This design was run with a modified .lib file in place of the original IHP SG13G2 PDK's. Gate delays, capacitances and power were changed (see the excerpt below), so these are not the results of the original IHP SG13G2. The PDK's .lef, .gds and wire RC files are unchanged.

File: src/rtl/high_to_low_control.sv
// rtl/high_to_low_control.sv - falling-edge path-delay controller; define HTL_TIMEOUT_EN for bounded waits
module high_to_low_control #(
    parameter int PRE_CYCLES = 4,
    parameter int CW         = 8,
    parameter int TIMEOUT    = 200
) (
    input  logic          clk,
    input  logic          rst,
    input  logic          start,
    input  logic          pathResult,
    output logic          pathInput,
    output logic          ld_reg,
    output logic          fin,
    output logic          busy,
    output logic          err,
    output logic [CW-1:0] lat_cnt
);

    localparam int PW = (PRE_CYCLES > 1) ? $clog2(PRE_CYCLES) : 1;
    localparam logic [PW-1:0] PRE_LAST = PW'(PRE_CYCLES - 1);
    localparam logic [CW-1:0] LAT_MAX  = '1;

    typedef enum logic [2:0] {
        S_IDLE,
        S_PRECHG,
        S_WAIT_FALL,
        S_LOAD,
        S_DONE
    } state_t;

    state_t        state, state_nxt;
    logic [PW-1:0] pre_cnt, pre_nxt;
    logic [CW-1:0] lat_nxt;

`ifdef HTL_TIMEOUT_EN
    localparam logic [CW-1:0] TMO_LAST = CW'(TIMEOUT - 1);
    logic [CW-1:0] tmo_cnt, tmo_nxt;
    logic          err_r, err_nxt;
    assign err = err_r;
`else
    localparam int unused_timeout = TIMEOUT;
    assign err = 1'b0;
`endif

    always_comb begin
        state_nxt = state;
        pre_nxt   = pre_cnt;
        lat_nxt   = lat_cnt;
`ifdef HTL_TIMEOUT_EN
        tmo_nxt   = tmo_cnt;
        err_nxt   = err_r;
`endif
        case (state)
            S_IDLE, S_DONE: begin
                if (start) begin
                    state_nxt = S_PRECHG;
                    pre_nxt   = '0;
                    lat_nxt   = '0;
`ifdef HTL_TIMEOUT_EN
                    tmo_nxt   = '0;
                    err_nxt   = 1'b0;
`endif
                end
            end
            S_PRECHG: begin
                // pre_cnt saturates at the minimum, so equality means "minimum met"
                if (pre_cnt == PRE_LAST && pathResult) begin
                    state_nxt = S_WAIT_FALL;
                end else begin
                    if (pre_cnt != PRE_LAST) pre_nxt = pre_cnt + 1'b1;
`ifdef HTL_TIMEOUT_EN
                    if (tmo_cnt == TMO_LAST) begin
                        state_nxt = S_DONE;
                        err_nxt   = 1'b1;
                    end else begin
                        tmo_nxt = tmo_cnt + 1'b1;
                    end
`endif
                end
            end
            S_WAIT_FALL: begin
                if (!pathResult) begin
                    state_nxt = S_LOAD;
                end else begin
                    if (lat_cnt != LAT_MAX) lat_nxt = lat_cnt + 1'b1;
`ifdef HTL_TIMEOUT_EN
                    if (lat_cnt == TMO_LAST) begin
                        state_nxt = S_DONE;
                        err_nxt   = 1'b1;
                    end
`endif
                end
            end
            S_LOAD:  state_nxt = S_DONE;
            default: state_nxt = S_IDLE;
        endcase
    end

    // Outputs are decoded from the next state so they line up with the state register.
    always_ff @(posedge clk) begin
        if (rst) begin
            state     <= S_IDLE;
            pre_cnt   <= '0;
            lat_cnt   <= '0;
            pathInput <= 1'b0;
            ld_reg    <= 1'b0;
            fin       <= 1'b0;
            busy      <= 1'b0;
`ifdef HTL_TIMEOUT_EN
            tmo_cnt   <= '0;
            err_r     <= 1'b0;
`endif
        end else begin
            state     <= state_nxt;
            pre_cnt   <= pre_nxt;
            lat_cnt   <= lat_nxt;
            pathInput <= (state_nxt == S_PRECHG);
            ld_reg    <= (state_nxt == S_LOAD);
            fin       <= (state_nxt == S_DONE);
            busy      <= (state_nxt == S_PRECHG) || (state_nxt == S_WAIT_FALL) ||
                         (state_nxt == S_LOAD);
`ifdef HTL_TIMEOUT_EN
            tmo_cnt   <= tmo_nxt;
            err_r     <= err_nxt;
`endif
        end
    end

endmodule

File: config.mk
export PLATFORM = ihp-sg13g2
export DESIGN_NAME = high_to_low_control
export DESIGN_NICKNAME = d
export VERILOG_FILES = /design/src/rtl/high_to_low_control.sv
export SDC_FILE = /design/constraint.sdc
export NUM_CORES = 1
export LEC_CHECK = 0
export BUFFER_PORTS_ARGS = -buffer_cell sg13g2_buf_2
export CAP_MARGIN = 20
export CORE_AREA = 18 18 81 84
export DETAILED_ROUTE_END_ITERATION = 10
export DIE_AREA = 0 0 99 102
export LIB_FILES = /design/modified/sg13g2_stdcell_typ_1p20V_25C.lib
export RECOVER_POWER = 50
export SLEW_MARGIN = 15
export SYNTH_ARGS = -nofsm -noshare
export SYNTH_HDL_FRONTEND = slang
export SYNTH_SLANG_ARGS = --single-unit
File: constraint.sdc
create_clock -name clk -period 2.2 [get_ports clk]
set_input_delay 0.11 -clock clk [delete_from_list [all_inputs] [get_ports clk]]
set_output_delay 0.11 -clock clk [all_outputs]
set_load 0.01 [all_outputs]
File: ihp-sg13g2_excerpts/config.mk
# From ihp-sg13g2/config.mk (excerpt)
# The design's config.mk overrides what is set with ?=.
export DONT_USE_CELLS += \
sg13g2_lgcp_1 \
sg13g2_sighold \
sg13g2_slgcp_1 \
sg13g2_dfrbp_2
export IO_PLACER_V ?= Metal2
export IO_PLACER_H ?= Metal3
export MIN_ROUTING_LAYER    ?= Metal2
export MAX_ROUTING_LAYER    ?= Metal5
File: ihp-sg13g2_excerpts/tech.lef
# From ihp-sg13g2/lef/sg13g2_tech.lef (excerpt)
LAYER Metal2
  TYPE ROUTING ;
  DIRECTION VERTICAL ;
  PITCH 0.48 ;
  WIDTH 0.20 ;
END Metal2
LAYER Metal3
  TYPE ROUTING ;
  DIRECTION HORIZONTAL ;
  PITCH 0.42 ;
  WIDTH 0.20 ;
END Metal3
LAYER Metal4
  TYPE ROUTING ;
  DIRECTION VERTICAL ;
  PITCH 0.48 ;
  WIDTH 0.20 ;
END Metal4
LAYER Metal5
  TYPE ROUTING ;
  DIRECTION HORIZONTAL ;
  PITCH 0.42 ;
  WIDTH 0.20 ;
END Metal5
# From ihp-sg13g2/lef/sg13g2_stdcell.lef (excerpt)
SITE CoreSite
  CLASS CORE ;
  SIZE 0.48 BY 3.78 ;
END CoreSite
File: ihp-sg13g2_excerpts/setRC.tcl
# From ihp-sg13g2/setRC.tcl (excerpt)
# kohm/um and pF/um, for estimates until the routed wires are extracted.
set_layer_rc -layer Metal2 -resistance 2.53519E-03 -capacitance 1.69121E-04
set_layer_rc -layer Metal3 -resistance 1.54329E-03 -capacitance 1.82832E-04
set_layer_rc -layer Metal4 -resistance 6.31424E-04 -capacitance 1.66454E-04
set_layer_rc -layer Metal5 -resistance 6.84051E-04 -capacitance 8.57431E-05
set_wire_rc -signal -resistance 2.07259E-03 -capacitance 1.73072E-04
set_wire_rc -clock -resistance 2.48603E-03 -capacitance 1.44812E-04
File: ihp-sg13g2_excerpts/modified/cells.lib
/* modified .lib (not the original values) */
/* Excerpt of the modified library that the flow read. Cells: for some kinds of gate, the type with
   the most total area after synthesis of the first run. Some cells of the worst setup path after
   synthesis of the first run are included. Delay tables are given for some arcs of that path, cut
   to the rows and columns near its slews and loads. Where several tables fit an arc's edges, the
   slowest sets its delay; tables that set no delay on this path are left out. Further tables are
   examples, with their first few index points only. Everything else is left out. */
/* /design/modified/sg13g2_stdcell_typ_1p20V_25C.lib (modified) */
library (sg13g2_stdcell_typ_1p20V_25C) {
  delay_model : table_lookup;
  capacitive_load_unit (1,pf);
  leakage_power_unit : "1pW";
  time_unit : "1ns";
  voltage_unit : "1V";
  nom_voltage : 1.2;
  power_lut_template (POWER_7x7ds1) {
    variable_1 : input_transition_time;
    variable_2 : total_output_net_capacitance;
  }
  lu_table_template (TIMING_DELAY_7x7ds1) {
    variable_1 : input_net_transition;
    variable_2 : total_output_net_capacitance;
  }
  power_lut_template (passive_POWER_7x1ds1) {
    variable_1 : input_transition_time;
  }
  cell (sg13g2_a21o_2) {
    area : 14.5152;
    pin (X) {
      direction : "output";
      function : "((A1*A2)+B1)";
      timing () {
        related_pin : "A2";
        timing_sense : positive_unate;
        timing_type : combinational;
        when : "!B1";
        cell_fall (TIMING_DELAY_7x7ds1) {
          index_1 ("0.0186, 0.0966");
          index_2 ("0.001, 0.0468");
          values ( \
            "0.138255, 0.223399", \
            "0.17352, 0.258729" \
          );
        }
      }
    }
    pin (A1) {
      direction : "input";
      capacitance : 0.00298569;
    }
    pin (A2) {
      direction : "input";
      capacitance : 0.00297915;
    }
    pin (B1) {
      direction : "input";
      capacitance : 0.00283099;
    }
  }
  cell (sg13g2_a21oi_1) {
    area : 9.072;
    cell_leakage_power : 72.1205;
    pin (Y) {
      direction : "output";
      function : "!((A1*A2)+B1)";
    }
    pin (A1) {
      direction : "input";
      capacitance : 0.00310434;
    }
    pin (A2) {
      direction : "input";
      capacitance : 0.00314097;
    }
    pin (B1) {
      direction : "input";
      capacitance : 0.00296464;
    }
  }
  cell (sg13g2_and3_1) {
    area : 12.7008;
    cell_leakage_power : 134.929;
    pin (X) {
      direction : "output";
      function : "(A*B*C)";
      timing () {
        related_pin : "A";
        timing_sense : positive_unate;
        timing_type : combinational;
        cell_rise (TIMING_DELAY_7x7ds1) {
          index_1 ("0.0186, 0.0966, 0.174");
          index_2 ("0.001, 0.0234");
          values ( \
            "0.0620313, 0.114201", \
            "0.083973, 0.136494", \
            "0.0999458, 0.153526" \
          );
        }
      }
    }
    pin (A) {
      direction : "input";
      capacitance : 0.00314429;
    }
    pin (B) {
      direction : "input";
      capacitance : 0.00311787;
    }
    pin (C) {
      direction : "input";
      capacitance : 0.00312788;
    }
  }
  cell (sg13g2_buf_1) {
    area : 7.2576;
    cell_leakage_power : 56.2617;
    pin (X) {
      direction : "output";
      function : "A";
      timing () {
        related_pin : "A";
        timing_sense : positive_unate;
        timing_type : combinational;
        cell_rise (TIMING_DELAY_7x7ds1) {
          index_1 ("0.0186, 0.0966");
          index_2 ("0.001, 0.0234");
          values ( \
            "0.0492039, 0.114162", \
            "0.0821446, 0.147736" \
          );
        }
      }
    }
    pin (A) {
      direction : "input";
      capacitance : 0.00296504;
    }
  }
  cell (sg13g2_dfrbpq_1) {
    area : 48.9888;
    cell_leakage_power : 536.042;
    pin (Q) {
      direction : "output";
      function : "IQ";
      timing () {
        related_pin : "CLK";
        timing_sense : non_unate;
        timing_type : rising_edge;
        cell_rise (TIMING_DELAY_7x7ds1) {
          index_1 ("0.0186, 0.0966, 0.174");
          index_2 ("0.0234, 0.039, 0.0648");
          values ( \
            "0.168383, 0.201303, 0.255924", \
            "0.197374, 0.230382, 0.284731", \
            "0.21679, 0.24979, 0.304131" \
          );
        }
      }
    }
    pin (CLK) {
      direction : "input";
      capacitance : 0.00288047;
      internal_power () {
        rise_power (passive_POWER_7x1ds1) {
          index_1 ("0.0186, 0.0966");
          values ( \
            "0.0159074, 0.0153511" \
          );
        }
      }
    }
    pin (D) {
      direction : "input";
      capacitance : 0.0014764;
    }
    pin (RESET_B) {
      direction : "input";
      capacitance : 0.00529013;
    }
    ff (IQ,IQN) {
      clear : "RESET_B'";
      clocked_on : "CLK";
      next_state : "D";
    }
  }
  cell (sg13g2_inv_1) {
    area : 5.4432;
    cell_leakage_power : 34.6518;
    pin (Y) {
      direction : "output";
      function : "!(A)";
      timing () {
        related_pin : "A";
        timing_sense : negative_unate;
        timing_type : combinational;
        cell_rise (TIMING_DELAY_7x7ds1) {
          index_1 ("0.0186, 0.0966, 0.174");
          index_2 ("0.001, 0.0234, 0.039");
          values ( \
            "0.0162461, 0.0670686, 0.101228", \
            "0.0314684, 0.100629, 0.13615", \
            "0.0390728, 0.127214, 0.166877" \
          );
        }
      }
    }
    pin (A) {
      direction : "input";
      capacitance : 0.0031542;
    }
  }
  cell (sg13g2_mux2_1) {
    area : 18.144;
    cell_leakage_power : 133.023;
    pin (X) {
      direction : "output";
      function : "(!S*A0)+(S*A1)";
      timing () {
        related_pin : "A0";
        timing_sense : positive_unate;
        timing_type : combinational;
        cell_rise (TIMING_DELAY_7x7ds1) {
          index_1 ("0.0186, 0.0966, 0.174");
          index_2 ("0.001, 0.0234");
          values ( \
            "0.0676534, 0.128128", \
            "0.0980647, 0.158824", \
            "0.118759, 0.180283" \
          );
        }
      }
    }
    pin (A0) {
      direction : "input";
      capacitance : 0.00283616;
    }
    pin (A1) {
      direction : "input";
      capacitance : 0.0029423;
    }
    pin (S) {
      direction : "input";
      capacitance : 0.00515132;
    }
  }
  cell (sg13g2_nand2_1) {
    area : 7.2576;
    cell_leakage_power : 60.1217;
    pin (Y) {
      direction : "output";
      function : "!(A*B)";
    }
    pin (A) {
      direction : "input";
      capacitance : 0.00375171;
    }
    pin (B) {
      direction : "input";
      capacitance : 0.00387156;
    }
  }
  cell (sg13g2_nand4_1) {
    area : 10.8864;
    pin (Y) {
      direction : "output";
      function : "!(A*B*C*D)";
      timing () {
        related_pin : "D";
        timing_sense : negative_unate;
        timing_type : combinational;
        cell_fall (TIMING_DELAY_7x7ds1) {
          index_1 ("0.0966, 0.174");
          index_2 ("0.001, 0.0234");
          values ( \
            "0.0707161, 0.18849", \
            "0.082225, 0.203733" \
          );
        }
      }
    }
    pin (A) {
      direction : "input";
      capacitance : 0.00373234;
    }
    pin (B) {
      direction : "input";
      capacitance : 0.00391344;
    }
    pin (C) {
      direction : "input";
      capacitance : 0.00393779;
    }
    pin (D) {
      direction : "input";
      capacitance : 0.00389914;
    }
  }
  cell (sg13g2_nor2_1) {
    area : 7.2576;
    cell_leakage_power : 47.2664;
    pin (Y) {
      direction : "output";
      function : "!(A+B)";
      timing () {
        related_pin : "A";
        timing_sense : negative_unate;
        timing_type : combinational;
        cell_rise (TIMING_DELAY_7x7ds1) {
          index_1 ("0.0186, 0.0966, 0.174");
          index_2 ("0.001, 0.0234");
          values ( \
            "0.0364947, 0.150438", \
            "0.0570812, 0.177515", \
            "0.0682672, 0.201141" \
          );
        }
      }
      internal_power () {
        related_pin : "B";
        rise_power (POWER_7x7ds1) {
          index_1 ("0.0186, 0.0966, 0.174");
          index_2 ("0.001, 0.0234");
          values ( \
            "0.00193233, 0.00229375", \
            "0.00186016, 0.00207464", \
            "0.00199346, 0.0020555" \
          );
        }
      }
    }
    pin (A) {
      direction : "input";
      capacitance : 0.0031319;
    }
    pin (B) {
      direction : "input";
      capacitance : 0.00300663;
    }
  }
  cell (sg13g2_o21ai_1) {
    area : 9.072;
    cell_leakage_power : 82.316;
    pin (Y) {
      direction : "output";
      function : "!((A1+A2)*B1)";
      timing () {
        related_pin : "A2";
        timing_sense : negative_unate;
        timing_type : combinational;
        cell_rise (TIMING_DELAY_7x7ds1) {
          index_1 ("0.0186, 0.0966");
          index_2 ("0.001, 0.0234, 0.039");
          values ( \
            "0.0473719, 0.175255, 0.262226", \
            "0.0711969, 0.204114, 0.29137" \
          );
        }
      }
      internal_power () {
        related_pin : "B1";
        rise_power (POWER_7x7ds1) {
          index_1 ("0.0186, 0.0966, 0.174");
          index_2 ("0.001, 0.0234, 0.039");
          values ( \
            "0.00258921, 0.00337439, 0.00336273", \
            "0.00235473, 0.00301353, 0.00307311", \
            "0.00258143, 0.00279237, 0.00300084" \
          );
        }
      }
    }
    pin (A1) {
      direction : "input";
      capacitance : 0.00451788;
    }
    pin (A2) {
      direction : "input";
      capacitance : 0.0044764;
    }
    pin (B1) {
      direction : "input";
      capacitance : 0.0043009;
    }
  }
  cell (sg13g2_or3_1) {
    area : 12.7008;
    cell_leakage_power : 84.1269;
    pin (X) {
      direction : "output";
      function : "(A+B+C)";
      timing () {
        related_pin : "A";
        timing_sense : positive_unate;
        timing_type : combinational;
        cell_fall (TIMING_DELAY_7x7ds1) {
          index_1 ("0.0966, 0.174");
          index_2 ("0.001, 0.0234, 0.039");
          values ( \
            "0.115181, 0.169252, 0.196777", \
            "0.128755, 0.183678, 0.211232" \
          );
        }
      }
    }
    pin (A) {
      direction : "input";
      capacitance : 0.00329467;
    }
    pin (B) {
      direction : "input";
      capacitance : 0.00321009;
    }
    pin (C) {
      direction : "input";
      capacitance : 0.00305191;
    }
  }
  cell (sg13g2_tiehi) {
    area : 7.2576;
    cell_leakage_power : 42.9689;
    pin (L_HI) {
      direction : "output";
      function : "1";
    }
  }
}
The following results are with the modified .lib, not the original.
## The excerpt's cells in the synthesized netlist of the first run

Cells by type:

| cell | number | area (um^2) |
|---|---|---|
| dfrbpq_1 | 16 | 783.8 |
| nor2_1 | 14 | 101.6 |
| o21ai_1 | 11 | 99.8 |
| a21oi_1 | 6 | 54.4 |
| mux2_1 | 3 | 54.4 |
| inv_1 | 9 | 49.0 |
| nand2_1 | 6 | 43.5 |
| and3_1 | 3 | 38.1 |
| nand4_1 | 3 | 32.7 |
| a21o_2 | 1 | 14.5 |
| buf_1 | 2 | 14.5 |
| or3_1 | 1 | 12.7 |
| tiehi | 1 | 7.3 |
| other types (11) | 25 | 262.9 |
| all cells | 101 | 1569.3 |

## Slew, load and delay along the worst setup path after synthesis of the first run

Ideal clock, no wire load.

| start of the path | value |
|---|---|
| path type | flip-flop to flip-flop |
| launch clock arrival | 0.0000 ns |

Arcs:

| cell | arc | edges | input slew (ns) | output load (pF) | cell delay (ns) |
|---|---|---|---|---|---|
| dfrbpq_1 | CLK->Q | rise->rise | 0.0000 | 0.0321 | 0.1798 |
| nand4_1 | D->Y | rise->fall | 0.1048 | 0.0216 | 0.1809 |
| or3_1 | A->X | fall->fall | 0.1736 | 0.0060 | 0.1410 |
| a21o_2 | A2->X | fall->fall | 0.0321 | 0.0169 | 0.1739 |
| o21ai_1 | A2->Y | fall->rise | 0.0565 | 0.0015 | 0.0616 |

| end of the path | value |
|---|---|
| arrival time | 0.7372 ns |
| data required time | 2.1055 ns |
| slack | 1.3683 ns |

The following results are with the modified .lib, not the original.
==> metrics.cfg, run 1 <==
[die]
std_cell_rows = 17
io_pins = 17
core_area_um2 = 4010
dieArea_um2 = 10100
tap_cells = 0
die_y_um = 102
start_util = 0.391
die_x_um = 99

[timing]
report.final.slew_viol_count = 0
fin_tns_setup_ns = 0
worst_slew_pin_slew_ns = 0.269
period_share = 0.433
layout_min_cycle_time_ns = 0.952
skew_ns = 0.00272
rsz0062_at_grt = no
relSlewSlack = 0.893
max_freq_mhz = 1050
final-setup-viol-count = 0
hold_viol = 0
drv_fanout = 0

[routing]
drcViolationCount = 0
ant_nets = 0
routed-via-count = 780
drt_first_pass_iters = 6
finalWirelength_um = 2610
viasPerCell = 5.78
routedWlPerCell_um = 19.3
drt_iter0_drc = 30

[layout]
drive_gt1_frac = 0.0667
final_cell_mix = 16 x dfrbpq_1, 16 x tiehi, 14 x nor2_1, 14 x buf_1, 11 x o21ai_1
regMostFlops = lat_cnt
stdcell_count = 135
fill_cells = 264
area_growth_pct = 16.2
largest_registers = lat_cnt: 8 flops, pre_cnt: 2 flops, state: 2 flops
largest_reg_flops = 8
n_antenna_cell = 0
fin_nets = 141

[global_routing]
grt_pass1_vias = 790
grt_use_total = 0.0403
grt_pass1_wl_um = 4400
grt_max_degree = 9
antenna_found_initial = 0
grt_overflow = 0

[synthesis]
synth_top_area_cell = dfrbpq_1
yosysSeqAreaShare = 0.499
synth.top_cell.area_share = 0.499
ys_ff_latch = 16
netlist_area_um2 = 1570
yosys_warnings = 1
ys_types = 24
synth.avg_cell_area_um2 = 15.5
yosys-top-cells-area = dfrbpq_1 50%, nor2_1 6.5%, o21ai_1 6.4%, a21oi_1 3.5%, mux2_1 3.5%
synth_cells = 101

[place]
portBuffers = 15
gp_congestion = 0.454
dp.cells = 130
hpwl_um = 2050

[setup_path]
worstRegToRegCells = 4
regToRegEndpoint = lat_cnt[2]$_SDFFE_PP0P_
r2r_slack_ns = 1.25
cp.required_ns = 2.30
startpoint_type = register
r2r_start = lat_cnt[1]$_SDFFE_PP0P_
crit_path_max_fanout = 7
endpoint_kind = register
endpoint = lat_cnt[2]$_SDFFE_PP0P_
crit_path_start = lat_cnt[1]$_SDFFE_PP0P_
arrival_ns = 1.05
criticalPathCategory = reg -> reg

[cts]
ctsResizeCount = 0
path_clk_slew_ns = 0.05
cts_sinks = 16
cts_setup_buffers = 0
cts_made_buffers = 5
h-tree-depth = 2
root_buffer = buf_2
ctsHoldBuffers = 0
cts_tree = done
insertion_delay_ns = 0.19
cts_buffer_depth = 2

[power]
vdd_drop_max_mv = 1.78
power-per-cell-area_nw_per_um2 = 404
total_leakage_power_uw = 0.103

[hold_path]
min_path_type = in -> reg

[outcome]
status = finished, final reports clean

[flow_run]
drv_cap = 0

## synth_stat cells, drive strengths merged
master,instances
dfrbpq,16
nor2,14
o21ai,11
inv,9
a21oi,6
nand2,6
a22oi,4
a21o,3
and3,3
buf,3
mux2,3
nand2b,3
nand3,3
nand4,3
nor2b,3
nor3,3
and4,2
nand3b,2
and2,1
or3,1
tiehi,1
tielo,1
## how the worst min path moves through the flow
stage / from / endpoint / slack (ns) / depth (start not counted)
after floorplan: pathResult / ld_reg$_SDFF_PP0_ / 0.15 / 1
after global placement: lat_cnt[7]$_SDFFE_PP0P_ / lat_cnt[7]$_SDFFE_PP0P_ / 0.25 / 2
after detailed placement: lat_cnt[3]$_SDFFE_PP0P_ / lat_cnt[3]$_SDFFE_PP0P_ / 0.26 / 2
after CTS: rst / lat_cnt[7]$_SDFFE_PP0P_ / 0.08 / 2
after global routing: rst / lat_cnt[7]$_SDFFE_PP0P_ / 0.07 / 2
final: rst / lat_cnt[7]$_SDFFE_PP0P_ / 0.09 / 2
## kinds of logic (layout without fill, tap and decap cells)
logic type,after synthesis,in the layout,synth area share
multiplexers,3,3,0.0347
AND/OR/NAND/NOR,44,44,0.256
flip-flops,16,16,0.499
AO/OA/AOI/OAI,24,24,0.151
buffers and inverters,12,31,0.0497
other,2,17,0.00925
## metal layers
layer | global-route usage | vias to the layer above | wire, µm
Metal3 | 0.0628 | 29 | 1050
Metal1 | - | 412 | -
Metal5 | 0 | - | 16
Metal4 | 0 | 5 | 56
Metal2 | 0.102 | 334 | 1490
## worst max-delay path, cell delays in order (launching register included)
cell	delay (ns)
dfrbpq_1	0.20
nand4_1	0.23
or3_1	0.15
a21o_2	0.20
o21ai_1	0.08
## per-stage QoR
stage                     total power [µW]  setup WS [ns]  cell area (µm²)   util  hold WS, ns
after floorplan                        607           1.37             1680      -        0.154
after detailed placement               617           1.26             1800  0.449        0.258
after global placement                 617           1.28             1800  0.449        0.247
after CTS                              741           1.25             1850  0.460       0.0787
after global routing                   757           1.16             1820  0.455       0.0714
final                                  736           1.25             1820  0.455       0.0862
## power by group
| part | internal [µW] | switching (µW) | total [µW] |
|---|---|---|---|
| logic | 10.2 | 20.8 | 31.0 |
| registers | 575 | 3.24 | 578 |
| clock network | 61.9 | 65.1 | 127 |
| total | 647 | 89.1 | 736 |
## cell type report
type	count	area [µm²]	area share
multi-input cells	71	693	0.380
flip-flops and latches	16	784	0.430
inverters	9	49.0	0.0269
repair buffers	17	129	0.0706
clock buffers	5	45.4	0.0249
tie cells	17	123	0.0677
Note: power is estimated with default switching activity, not from simulation.
==> run 2, diff against run 1 <==
==> constraint.sdc (replaced) <==
create_clock -name clk -period 0.8 [get_ports clk]
set_input_delay 0.04 -clock clk [delete_from_list [all_inputs] [get_ports clk]]
set_output_delay 0.04 -clock clk [all_outputs]
set_load 0.01 [all_outputs]
The following results are with the modified .lib, not the original.
==> run 2 against run 1 <==
Worst setup slack lost 1.2 ns. Sequential share of layout area shrank 2.8 points. Critical endpoint is now lat_cnt[6]$_SDFFE_PP0P_. Via count grew 0.90%. Total power grew to 2.8 times the previous value. Critical path type unchanged.
==> metrics.cfg, run 2 (synthesized netlist as in run 1, its figures left out) <==
[global_routing]
grt_pass1_vias = 753
grt_overflow = 0
grt_pass1_wl_um = 4280
antenna_found_initial = 0
grt_max_degree = 9
grt_use_total = 0.0398

[cts]
root_buffer = buf_2
path_clk_slew_ns = 0.05
cts_made_buffers = 5
cts_sinks = 16
cts_tree = done
cts_buffer_depth = 2
insertion_delay_ns = 0.19
ctsHoldBuffers = 0
h-tree-depth = 2

[power]
power-per-cell-area_nw_per_um2 = 1060
pwr-share-clk = 0.200
switching_share = 0.122
power_frac_comb = 0.041
total_leakage_power_uw = 0.101
vdd_drop_max_mv = 9.23
finalPower_uw = 2090
power.internal_uw = 1840
p_seq_frac = 0.759
switchingPower_uw = 255

[timing]
setup_ws_ns = 0.0423
drv_fanout = 0
worst_slew_pin_slew_ns = 0.145
hold_slack_ns = 0.0240
final-setup-viol-count = 0
rsz0062_at_grt = yes
report.final.slew_viol_count = 0
relSlewSlack = 0.942
period_share = 0.947
hold_viol = 0
skew_ns = 0.00451
layout_min_cycle_time_ns = 0.758
max_freq_mhz = 1320

[die]
io_pins = 17
die_x_um = 99
tap_cells = 0
die_y_um = 102
core_area_um2 = 4010
std_cell_rows = 17
start_util = 0.391
dieArea_um2 = 10100

[routing]
viasPerCell = 5.25
drt_iter0_drc = 66
drt_first_pass_iters = 4
routedWlPerCell_um = 17.3
ant_nets = 0
routed-via-count = 787
drcViolationCount = 0
finalWirelength_um = 2600

[layout]
largest_reg_flops = 8
area_growth_pct = 25.5
stdcell_count = 150
final_cell_mix = 25 x buf_1, 16 x tiehi, 13 x nor2_1, 12 x dfrbpq_1
drive_gt1_frac = 0.140
fin_nets = 153
largest_registers = lat_cnt: 8 flops, pre_cnt: 2 flops, state: 2 flops
multi_input_area_um2 = 711
register_area_um2 = 791
layout_commonest_cell = buf_1
n_antenna_cell = 0
regMostFlops = lat_cnt
fill_cells = 243

[setup_path]
r2r_slack_ns = 0.04
regToRegEndpoint = lat_cnt[6]$_SDFFE_PP0P_
endpoint_kind = register
endpoint = lat_cnt[6]$_SDFFE_PP0P_
startpoint_type = register
cp.required_ns = 0.90
crit_path_start = lat_cnt[1]$_SDFFE_PP0P_
criticalPathCategory = reg -> reg
crit_path_max_fanout = 3
r2r_start = lat_cnt[1]$_SDFFE_PP0P_
worstRegToRegCells = 5
arrival_ns = 0.86

[place]
gp_congestion = 0.454
post-place-ws_ns = -0.000709
dp.cells = 142
hpwl_um = 2130
portBuffers = 15

[hold_path]
min_path_type = in -> reg

[outcome]
status = finished, final reports clean

[flow_run]
drv_cap = 0

## run 2: changes by cell type in the layout (fill, tap and decap cells not counted)
cell      before  now
nor2b_1        3    2
buf_4          0    1
nor2_1        14   13
buf_2          8   11
nor2_2         0    1
buf_1         14   25
dfrbpq_2       0    4
a21oi_2        0    2
dfrbpq_1      16   12
a21oi_1        6    4
nor2b_2        0    1
## run 2: power groups by stage
stage                     Combinational, µW  Sequential, µW  Clock (µW)
final                                  86.6            1590         418
after global placement                 85.2            1610           0
after floorplan                        56.9            1610           0
after detailed placement               85.2            1610           0
after CTS                              86.3            1590         431
after global routing                   97.9            1590         462
## run 2: metrics by stage
stage	instance area [µm²]	TNS, ns	utilization
2_1_floorplan	1680	0	-
3_3_place_gp	1890	-0.0109	0.472
3_5_place_dp	1890	-0.000709	0.472
4_1_cts	1970	0	0.490
5_1_grt	1970	-0.00729	0.491
6_report	1970	0	0.491
## run 2: area by class of cell
class / count / share of cell area
Tie cell: 17 / 0.0626
Clock buffer: 8 / 0.0341
Inverter: 9 / 0.0249
Timing Repair Buffer: 29 / 0.116
Multi-Input combinational cell: 71 / 0.361
Sequential cell: 16 / 0.401
## run 2: worst min-delay path by stage
stage	to	slack, ns	startpoint	depth (start not counted)
2_1_floorplan	ld_reg$_SDFF_PP0_	0.08	pathResult	1
3_3_place_gp	lat_cnt[7]$_SDFFE_PP0P_	0.21	rst	2
3_5_place_dp	lat_cnt[7]$_SDFFE_PP0P_	0.21	rst	2
4_1_cts	lat_cnt[7]$_SDFFE_PP0P_	0.005	rst	2
5_1_grt	lat_cnt[7]$_SDFFE_PP0P_	0.02	rst	2
6_report	lat_cnt[7]$_SDFFE_PP0P_	0.02	rst	2
## run 2: what timing repair did
action,4_1_cts,5_1_grt
setup buffers,0,0
setup endpoints to repair,1,9
pin swaps,0,2
resized for setup,1,5
endpoints found under the hold margin,0,0
## run 2: routing by layer
layer	vias to the layer above	track usage	routed length [µm]
Metal2	333	0.103	1490
Metal1	438	-	-
Metal3	16	0.0602	1030
Metal5	-	0	0
Metal4	0	0	78
## run 2: critical path, stage by stage (launching register included)
cell	delay, ns
dfrbpq_2	0.15
nand4_1	0.12
buf_1	0.12
nor2_1	0.07
mux2_1	0.15
o21ai_1	0.06
==> run 3, diff against run 2 <==
--- a/config.mk
+++ b/config.mk
@@ -6,7 +6,7 @@
 export NUM_CORES = 1
 export LEC_CHECK = 0
 export BUFFER_PORTS_ARGS = -buffer_cell sg13g2_buf_2
-export CAP_MARGIN = 20
+export CAP_MARGIN = 15
 export CORE_AREA = 18 18 81 84
 export DETAILED_ROUTE_END_ITERATION = 10
 export DIE_AREA = 0 0 99 102
==> constraint.sdc (replaced) <==
create_clock -name clk -period 0.95 [get_ports clk]
set_input_delay 0.2375 -clock clk [delete_from_list [all_inputs] [get_ports clk]]
set_output_delay 0.2375 -clock clk [all_outputs]
set_load 0.01 [all_outputs]
The following results are with the modified .lib, not the original.
==> run 3 against run 2 <==
Via count down 2.7%. Die area unchanged. Worst setup slack gained 0.066 ns. Critical endpoint is now lat_cnt[1]. Largest power group unchanged.
==> metrics.cfg, run 3 (synthesized netlist as in run 1, its figures left out) <==
[global_routing]
antenna_found_initial = 0
grt_use_total = 0.0410
grt_pass1_wl_um = 4390
grt_pass1_vias = 770
grt_overflow = 0
grt_max_degree = 8

[power]
power-per-cell-area_nw_per_um2 = 899
switching_share = 0.122
power_frac_comb = 0.044
p_seq_frac = 0.782
vdd_drop_max_mv = 5.30
power.internal_uw = 1500
pwr-share-clk = 0.174
switchingPower_uw = 210
total_leakage_power_uw = 0.101

[die]
tap_cells = 0
die_x_um = 99
io_pins = 17
dieArea_um2 = 10100
std_cell_rows = 17
start_util = 0.391
die_y_um = 102
core_area_um2 = 4010

[outcome]
status = finished, final reports clean

[place]
hpwl_um = 2170
portBuffers = 15
gp_congestion = 0.454

[hold_path]
holdPathEnd = lat_cnt[7]$_SDFFE_PP0P_
min_from = start
min_path_type = in -> reg
whs_path_depth = 3

[routing]
ant_nets = 0
viasPerCell = 5.28
finalWirelength_um = 2700
routedWlPerCell_um = 18.6
drcViolationCount = 0
drt_iter0_drc = 52
routed-via-count = 766
drt_first_pass_iters = 4

[layout]
area_growth_pct = 21.3
final_cell_mix = 22 x buf_1, 16 x dfrbpq_1, 16 x tiehi, 14 x nor2_1, 11 x o21ai_1
drive_gt1_frac = 0.0828
largest_reg_flops = 8
layout_commonest_cell = buf_1
largest_registers = lat_cnt: 8 flops, pre_cnt: 2 flops, state: 2 flops
fin_nets = 151
n_antenna_cell = 0
regMostFlops = lat_cnt

[cts]
cts_sinks = 16
ctsResizeCount = 0
ctsHoldBuffers = 0
cts_made_buffers = 5
cts_setup_buffers = 0
path_clk_slew_ns = 0.06
cts_buffer_depth = 2
root_buffer = buf_2
h-tree-depth = 2
insertion_delay_ns = 0.19
cts_tree = done

[timing]
rsz0062_at_grt = no
skew_ns = 0.0144
worst_slew_pin_slew_ns = 0.170
final-setup-viol-count = 0
hold_viol = 0
period_share = 0.886
report.final.slew_viol_count = 0
hold_slack_ns = 0.239
drv_fanout = 0
max_freq_mhz = 1190
relSlewSlack = 0.932
layout_min_cycle_time_ns = 0.842
fin_tns_setup_ns = 0

[setup_path]
critical_path.max_stage_delay_ns = 0.15
crit_path_max_fanout = 6
path_buf_inv = 2
criticalPathCategory = reg -> out
r2r_slack_ns = 0.12
worstRegToRegCells = 5
path_cells = buf_1, buf_2
crit_family = buffers and inverters
critical-path-slowest-cell = dfrbpq_1
cp.required_ns = 0.71
arrival_ns = 0.60
regToRegEndpoint = lat_cnt[6]$_SDFFE_PP0P_
endpoint_kind = output port
r2r_start = lat_cnt[2]$_SDFFE_PP0P_
startpoint_type = register

[flow_run]
drv_cap = 0

-- run 3: cell types whose count changed in the layout (fill, tap and decap cells not counted) --
cell | previous run | this run
nor2_1 | 13 | 14
dfrbpq_2 | 4 | 0
buf_2 | 11 | 10
a21oi_2 | 2 | 0
dfrbpq_1 | 12 | 16
buf_4 | 1 | 0
a21oi_1 | 4 | 6
buf_1 | 25 | 22
nor2_2 | 1 | 0
-- run 3: layer usage --
metal   vias up  wire, µm  GRT usage
Metal1      429         -          -
Metal2      321      1580      0.110
Metal3       16      1050     0.0587
Metal4        0        65          0
Metal5        -         0          0
-- run 3: stage by stage --
stage / cell area [µm²] / utilization / setup WS [ns] / total power, µW / instances
2_1_floorplan: 1680 / - / 0.118 / 1400 / 116
3_3_place_gp: 1870 / 0.467 / 0.0404 / 1430 / 140
3_5_place_dp: 1870 / 0.467 / 0.0419 / 1440 / 140
4_1_cts: 1920 / 0.478 / 0.0710 / 1720 / 145
5_1_grt: 1900 / 0.475 / 0.0450 / 1770 / 145
6_report: 1900 / 0.475 / 0.108 / 1710 / 145
-- run 3: worst max path at each step --
stage | start | to | slack [ns] | cells after the start
after CTS | state[1]$_SDFF_PP0_ | lat_cnt[5]$_SDFFE_PP0P_ | 0.07 | 5
after global placement | pathResult | busy$_SDFF_PP0_ | 0.04 | 6
after global routing | lat_cnt[0]$_SDFFE_PP0P_ | lat_cnt[0] | 0.04 | 2
final | lat_cnt[1]$_SDFFE_PP0P_ | lat_cnt[1] | 0.11 | 2
after floorplan | lat_cnt[1]$_SDFFE_PP0P_ | lat_cnt[2]$_SDFFE_PP0P_ | 0.12 | 4
after detailed placement | pathResult | state[0]$_SDFF_PP0_ | 0.04 | 6
-- run 3: worst register-to-register path: stages (launching register included) --
cell and delay, ns:
dfrbpq_1 0.19, nand4_1 0.09, buf_1 0.14, nor2_1 0.08, mux2_1 0.15, o21ai_1 0.07
-- run 3: cell type report --
cell class,instances,area (µm²)
Clock buffer,5,45.4
Multi-Input combinational cell,71,697
Fill cell,253,2110
Timing Repair Buffer,27,205
Sequential cell,16,784
Inverter,9,49.0
Tie cell,17,123
-- run 3: power by group through the flow --
stage	sequential, µW	clock [µW]	combinational (µW)
global placement	1360	0	76.6
floorplan	1360	0	47.9
CTS	1340	306	77.9
detailed placement	1360	0	77.5
global route	1330	348	86.1
finish	1340	298	75.8
